===== config.mk =====
export PLATFORM = asap7
export DESIGN_NAME = button_conditioner
export DESIGN_NICKNAME = d
export VERILOG_FILES = /design/src/rtl/input_pkg.sv /design/src/rtl/btn_debounce.sv /design/src/rtl/button_conditioner.sv
export SDC_FILE = /design/constraint.sdc
export NUM_CORES = 1
export LEC_CHECK = 0
export BUFFER_PORTS_ARGS = -buffer_cell BUFx2_ASAP7_75t_R
export CORE_MARGIN = 1.2
export CORE_UTILIZATION = 60
export CORNER = WC
export DETAILED_ROUTE_END_ITERATION = 8
export GPL_ROUTABILITY_DRIVEN = 0
export PLACE_DENSITY = 0.86
export SYNTH_ARGS = -nofsm -noshare
export SYNTH_HDL_FRONTEND = slang
export SYNTH_HIERARCHICAL = 1
export SYNTH_MINIMUM_KEEP_SIZE = 0
export SYNTH_SLANG_ARGS = --single-unit

===== constraint.sdc =====
# times in ps, capacitances in fF
create_clock -name clock -period 505 [get_ports clock]
set_clock_uncertainty 20 [all_clocks]
set_input_delay 126.25 -clock clock [delete_from_list [all_inputs] [get_ports clock]]
set_output_delay 126.25 -clock clock [all_outputs]
set_load 2 [all_outputs]

===== src/rtl/input_pkg.sv =====
// -----------------------------------------------------------------------------
// input_pkg
// Shared definitions for the push-button input stage: button bit positions,
// button count, the per-button vector type and the auto-repeat counter width.
// Bit order: 0 left, 1 right, 2 up, 3 down, 4 chop, 5 carry.
// -----------------------------------------------------------------------------
package input_pkg;

    localparam int NUM_BTN   = 6;

    localparam int BTN_LEFT  = 0;
    localparam int BTN_RIGHT = 1;
    localparam int BTN_UP    = 2;
    localparam int BTN_DOWN  = 3;
    localparam int BTN_CHOP  = 4;
    localparam int BTN_CARRY = 5;

    // Width of the per-button hold counter (frames held).
    localparam int HOLD_W    = 6;

    typedef logic [NUM_BTN-1:0] btn_vec_t;

endpackage


===== src/rtl/btn_debounce.sv =====
// -----------------------------------------------------------------------------
// btn_debounce
// One-bit synchroniser plus debouncer. The raw input passes a 2-FF
// synchroniser; the stable level only changes after the synchronised value has
// differed from it for DEBOUNCE_CYC consecutive clocks.
//
// Ports:
//   clock  in   system clock
//   reset  in   synchronous, active-high
//   raw    in   asynchronous raw button, active-high
//   level  out  debounced level (latency raw edge -> level: 2 + DEBOUNCE_CYC)
// -----------------------------------------------------------------------------
module btn_debounce #(
    parameter int DEBOUNCE_CYC = 1_000_000
) (
    input  logic clock,
    input  logic reset,
    input  logic raw,
    output logic level
);

    localparam int CNT_W = (DEBOUNCE_CYC > 1) ? $clog2(DEBOUNCE_CYC) : 1;

    logic             sync_1;
    logic             sync_2;
    logic [CNT_W-1:0] cnt;

    // NOTE: state registers use non-blocking assignments so every flop samples
    // the pre-edge values; blocking here would collapse the synchroniser chain.
    always_ff @(posedge clock) begin
        if (reset) begin
            sync_1 <= 1'b0;
            sync_2 <= 1'b0;
            cnt    <= '0;
            level  <= 1'b0;
        end else begin
            sync_1 <= raw;
            sync_2 <= sync_1;
            if (sync_2 == level) begin
                // Any return to the stable value restarts the qualification.
                cnt <= '0;
            end else if (cnt == CNT_W'(DEBOUNCE_CYC - 1)) begin
                level <= sync_2;
                cnt   <= '0;
            end else begin
                cnt <= cnt + CNT_W'(1);
            end
        end
    end

endmodule


===== src/rtl/button_conditioner.sv =====
// -----------------------------------------------------------------------------
// button_conditioner
// Input stage for game_logic. Synchronises and debounces the raw push-buttons,
// detects the vsync falling edge and, once per frame, latches frame-stable
// button levels plus one-frame press pulses (rising edge or auto-repeat).
//
// Ports:
//   clock        in   system clock
//   reset        in   synchronous, active-high
//   btn_raw      in   [NUM_BTN] asynchronous raw buttons, active-high
//   vsync_in     in   asynchronous vsync from the video timing
//   btn_level    out  [NUM_BTN] debounced levels, clock domain
//   frame_tick   out  1-cycle pulse, registered vsync falling edge
//   frame_btn    out  [NUM_BTN] masked levels latched at frame_tick
//   frame_press  out  [NUM_BTN] rising edge vs previous frame or auto-repeat
// -----------------------------------------------------------------------------
module button_conditioner
    import input_pkg::*;
#(
    parameter int                 DEBOUNCE_CYC = 1_000_000,
    parameter int                 REPEAT_DELAY = 20,
    parameter int                 REPEAT_RATE  = 6,
    parameter logic [NUM_BTN-1:0] REPEAT_MASK  = 6'b001100
) (
    input  logic               clock,
    input  logic               reset,
    input  logic [NUM_BTN-1:0] btn_raw,
    input  logic               vsync_in,
    output logic [NUM_BTN-1:0] btn_level,
    output logic               frame_tick,
    output logic [NUM_BTN-1:0] frame_btn,
    output logic [NUM_BTN-1:0] frame_press
);

    // ---------------------------------------------------------------- debounce
    for (genvar g = 0; g < NUM_BTN; g++) begin : g_btn
        btn_debounce #(
            .DEBOUNCE_CYC (DEBOUNCE_CYC)
        ) u_debounce (
            .clock (clock),
            .reset (reset),
            .raw   (btn_raw[g]),
            .level (btn_level[g])
        );
    end

    // ------------------------------------------------------ vsync edge detect
    logic vs_sync_1;
    logic vs_sync_2;
    logic vs_d;

    always_ff @(posedge clock) begin
        if (reset) begin
            vs_sync_1  <= 1'b0;
            vs_sync_2  <= 1'b0;
            vs_d       <= 1'b0;
            frame_tick <= 1'b0;
        end else begin
            vs_sync_1  <= vsync_in;
            vs_sync_2  <= vs_sync_1;
            vs_d       <= vs_sync_2;
            frame_tick <= vs_d & ~vs_sync_2;
        end
    end

    // ------------------------------------------------ frame sampling / repeat
    btn_vec_t          lvl;
    btn_vec_t          prev_lvl;
    btn_vec_t          press_edge;
    btn_vec_t          repeat_pulse;
    logic [HOLD_W-1:0] hold_cnt  [NUM_BTN];
    logic [HOLD_W-1:0] hold_next [NUM_BTN];

    // Opposing directions cancel; chop and carry together pass through (pause).
    // NOTE: every always_comb output gets a default before any branch so no
    // path leaves it unassigned, which would otherwise infer a latch.
    always_comb begin
        lvl = btn_level;
        if (btn_level[BTN_LEFT] && btn_level[BTN_RIGHT]) begin
            lvl[BTN_LEFT]  = 1'b0;
            lvl[BTN_RIGHT] = 1'b0;
        end
        if (btn_level[BTN_UP] && btn_level[BTN_DOWN]) begin
            lvl[BTN_UP]   = 1'b0;
            lvl[BTN_DOWN] = 1'b0;
        end
    end

    assign press_edge = lvl & ~prev_lvl;

    // hold_cnt counts frames the masked level has been high. A repeat fires
    // when it reaches REPEAT_DELAY; the reload value already includes this
    // frame's increment so the next repeat lands exactly REPEAT_RATE frames on.
    always_comb begin
        repeat_pulse = '0;
        for (int i = 0; i < NUM_BTN; i++) begin
            hold_next[i] = hold_cnt[i];
            if (!lvl[i]) begin
                hold_next[i] = '0;
            end else if (REPEAT_MASK[i] && (hold_cnt[i] == HOLD_W'(REPEAT_DELAY))) begin
                repeat_pulse[i] = 1'b1;
                hold_next[i]    = HOLD_W'(REPEAT_DELAY - REPEAT_RATE + 1);
            end else if (hold_cnt[i] != '1) begin
                hold_next[i] = hold_cnt[i] + HOLD_W'(1);
            end
        end
    end

    // NOTE: the small hold-counter array is reset along with everything else so
    // no partial-frame repeat state survives a mid-frame reset.
    always_ff @(posedge clock) begin
        if (reset) begin
            frame_btn   <= '0;
            frame_press <= '0;
            prev_lvl    <= '0;
            hold_cnt    <= '{default: '0};
        end else if (frame_tick) begin
            frame_btn   <= lvl;
            frame_press <= press_edge | repeat_pulse;
            prev_lvl    <= lvl;
            hold_cnt    <= hold_next;
        end
    end

endmodule

Yosys cells after proc, flatten, opt, wreduce, memory -nomap -nowiden:

Cells that the tools add are included.

* bitwise logic cells: 11
* reduce and logical (&&, ||, !) cells: 16
* $add $sub $neg: 8
* multiplexer cells: 12
* equality and inequality tests: 18

Operators by type and width (number)
* adder 20 x 1 -> 20 bit, second input constant: 6
* equality test 20 bit, second input constant: 6
* two-way mux 6 bit: 6
* OR reduction 3 bit: 6
* AND reduction 2 bit: 8
* adder 6 x 1 -> 6 bit, second input constant: 2
* equality test 6 x 5 -> 1 bit, second input constant: 2
* inequality test 6 bit, second input constant: 2
* inverter 1 bit: 7
* bitwise AND 6 bit: 1
* equality test 1 bit: 6
* inequality test 3 x 1 -> 1 bit, second input constant: 2
* inverter 6 bit: 1
* OR 6 x 4 -> 6 bit: 1
* two-way mux 1 bit: 4
* two-way mux 2 bit: 2
* logical AND 1 bit: 2
* bitwise AND 1 bit: 1

* input bits: 9
* output and inout bits: 19
* register bits: 166
* word-level logic and storage cells: 97

Depth between registers and ports, before layout:

* word-level depth: 4
* depth in mapped cells: 7
* depth with buffers taken out: 5

Modules after synthesis:

The synthesis kept the hierarchy.

Modules (own cells, without submodules)
* btn_debounce: instances 6, cells an instance 117, area each 16.388 um^2
* button_conditioner: instances 1, cells an instance 179, area each 21.389 um^2

Worst setup path before layout:

No wires, ideal clock.

* path type: reg-to-reg
* start: reg g_btn[0].u_debounce.cnt[0]
* end: reg g_btn[0].u_debounce.cnt[17]
* slack: 52.9 ps
* data required time: 477.1 ps
* stages on the path, launching flop included: 8
* clock period less this slack: 452.1 ps
* path buffers: 3
* data arrival time: 424.2 ps
* library setup time: 7.9 ps
* cell sequence: DFFHQNx1 > OR4x1 > BUFx6f > OR3x1 > BUFx6f > OR5x1 > OA211x2 > BUFx6f

* word-level cells in the longest chain between the ends: 2
* elaborated cells on any way between the ends: 3

RTL lines
* from (decl): RTL line btn_debounce.sv:26 `logic [CNT_W-1:0] cnt;`
* from (signal assigned): RTL line btn_debounce.sv:46 `cnt <= cnt + CNT_W'(1);`
* branches (longest 2 deep; another with adder 20 x 1 -> 20 bit)

Several ways; the timed one is not identified.
A chain may end at the register's enable or synchronous reset.

Worst setup path in the final report:

* start: reg g_btn[2].u_debounce.level
* end: out btn_level[2]

RTL lines
* from (decl): RTL line btn_debounce.sv:19 `output logic level`
* from (signal assigned): RTL line btn_debounce.sv:43 `level <= sync_2;`
* to (decl): RTL line button_conditioner.sv:29 `output logic [NUM_BTN-1:0] btn_level,`

No word-level cell between the ends.

==> metrics.cfg <==
[synth]
seq_area_frac_synth_pct = 40.4
syn_area_sq_um = 120
yosys_warnings = 38
synthArstFlopShare_pct = 0
yosysMostFrequentCell = DFFHQNx1
synth_area_leaders = DFFHQNx1, AND3x1, OA211x2
netlist.area_leader.share_pct = 40.4
synth_flop_cell = DFFHQNx1
synth_cell_types = 32
syn-num-nets = 890
synthCells = 881
yosys_register_bits = 166
synth_commonest_cells = DFFHQNx1, INVx1, AND3x1
avgSynthCellArea_sq_um = 0.136
synth.largest_area_cell = DFFHQNx1

[timing]
holdWs_ps = 11.0
slew_headroom_pct = 58.8
finalSetupViolCount = 0
grt_setup_unrepaired = no
finalMaxSlewViolations = 0
fin_crit_sh_pct = 93.3
timing.final.crit_period_ps = 471
hold_viol = 0
max_freq_mhz = 2120
setup_ws_ps = 33.8
setup-tns-final_ps = 0
worst_pin_slew_ps = 132

[cts]
cts_tree = built
cts_buffer_depth = 2
holdBufCountCts = 0
cts_root_buffer = BUFx4
clk_pin_slew_worst_paths_ps = 24
cts_buffers = 17
cts_resized = 0
cts_htree_levels = 4
clock_latency_ps = 125
post_cts.repair.setup_buffers = 0
cts.sinks = 166

[detailed_routing]
ant_nets = 0
dr_wl_m4_microns = 141
dr.first_iter.drc_count = 216
drt-total-wl_microns = 1820
vias = 7543
post_drt_wl_per_cell_microns = 1.83
dr.pass1.iters = 4
drcViolationCount = 0
vias_per_cell = 7.60
wl_m3_microns = 903
m2Wirelength_microns = 745

[setup_path]
startpoint_type = register
crit_path_max_fanout = 7
reg2reg_slack_ps = 41
endpoint_kind = output port
cp.required_ps = 359
critPathMaxStageDelay_ps = 92
crit_path_top_delay_cell = DFFHQNx1
crit_type = register to output port
worstPathArrival_ps = 325
cp_cell_sequence = INVx1 -> BUFx2

[power_and_ir_drop]
pwr-share-comb_pct = 1.8
pwr-share-seq_pct = 50.3
irDropWorstVdd_uv = 2300
switchingPower_uw = 116
powerDensity_nw_per_um2 = 4910
p_sw_share_pct = 18.9
power.internal_uw = 498
power.total_uw = 616
leakagePower_uw = 1.61
p_clk_share_pct = 47.9

[cells_and_area]
layout.nets = 888
antennaDiodeCount = 0
fillers = 939
final_util_pct = 64.9
multi_input_area_sq_um = 61.1
regArea_sq_um = 48.4
drive_gt1_share_pct = 31.1
syn2layout_area_growth_pct = 4.85

[grt]
overflow = 0
grt_start_max_net_pins = 23
grt_use_total_pct = 8.33
grt_pass1_wl_microns = 3050
grt_pass1_vias = 6923

[die]
start_util_pct = 61.9
num_rows = 51
core_sq_um = 193
fp.dieW_microns = 16.5
dieArea_sq_um = 273
ios = 28
die_y_microns = 16.5

[worst_hold_path]
hp-class = input port to register

[place]
port_buffers = 27
dp_hpwl_microns = 1260
pre_cts_slack_ps = 52.2

[status]
status = completed

[run]
maxCapViolations = 0

-- layout make-up --
cell class	instances	area share (%)
clock buffers	27	4.52
clock inverters	3	0.174
inverters	79	2.79
multi-input cells	566	48.7
flip-flops and latches	166	38.6
well taps	102	2.37
repair buffers	49	2.87
-- logic make-up (layout without fill, tap and decap cells) --
family | count (synthesis) | count (layout) | share of synthesized area [%]
simple gates | 382 | 382 | 30.4
flops | 166 | 166 | 40.4
compound gates | 160 | 160 | 17.4
buf+inv | 149 | 158 | 8.49
xor+xnor | 24 | 24 | 3.22
-- worst paths after layout --
path / start / end / cells after the start
worst min register to register: g_btn[1].u_debounce/sync_1 / g_btn[1].u_debounce/sync_2 / 1
worst min-delay path: btn_raw[4] / g_btn[4].u_debounce/sync_1 / 2
worst max-delay path: g_btn[2].u_debounce/level / btn_level[2] / 2
worst max register to register: g_btn[2].u_debounce/cnt[1] / g_btn[2].u_debounce/cnt[12] / 4
-- power groups by stage --
| stage | combinational [uW] | sequential [uW] | clock, uW |
|---|---|---|---|
| 4_1_cts | 10.9 | 310 | 297 |
| 3_5_place_dp | 10.8 | 320 | 0 |
| 6_report | 10.8 | 310 | 295 |
| 2_1_floorplan | 8.23 | 320 | 0 |
| 5_1_grt | 11.4 | 310 | 307 |
| 3_3_place_gp | 10.8 | 320 | 0 |
-- metrics by stage --
stage | cells | instance area [sq um]
final | 992 | 126
after global routing | 992 | 126
after CTS | 992 | 126
after detailed placement | 962 | 120
after global placement | 962 | 120
after floorplan | 881 | 120
-- cells in the final DEF (no fill, tap or decap) --
master and n:
AND2x2 51, AND3x1 77, AND4x1 18, AND5x1 2, AO21x1 24, AO221x1 2, AO31x2 12, AOI211x1 6
AOI21x1 12, BUFx10 19, BUFx2 49, BUFx24 3, BUFx3 2, BUFx4 1, BUFx4f 2, DFFHQNx1 166
INVx1 78, INVx3 3, INVx4 1, NAND2x1 52, NAND3x1 8, NOR2x1 44, OA211x2 40, OA21x2 12
OA31x2 12, OAI21x1 38, OAI22x1 2, OR2x2 6, OR2x4 6, OR3x1 40, OR4x1 30, OR4x2 28
OR5x1 14, OR5x2 6, XNOR2x2 6, XOR2x2 18
-- critical path, delay by kind of cell, from the launching register on --
family	cells	cell delay, ps
buffers and inverters	2	109
flip-flops	1	92
-- flip-flops by register name, indices dropped and copies added, names as in the netlist --
register and count:
g_btn.u_debounce/cnt 120, hold_cnt 12, frame_press 6, g_btn.u_debounce/level 6
g_btn.u_debounce/sync_1 6, g_btn.u_debounce/sync_2 6, prev_lvl 6, frame_tick 1
vs_d 1, vs_sync_1 1, vs_sync_2 1
-- layer usage --
layer | share of wire [%] | up-vias | track usage (%)
M3 | 50 | 307 | 16.4
M7 | 0 | - | 0
M1 | - | 3078 | -
M4 | 7.8 | 28 | 2.26
M5 | 1.5 | 0 | 2.14
M2 | 41 | 4130 | 19.8
M6 | 0 | 0 | 0
(Power assumes the default switching activity.)
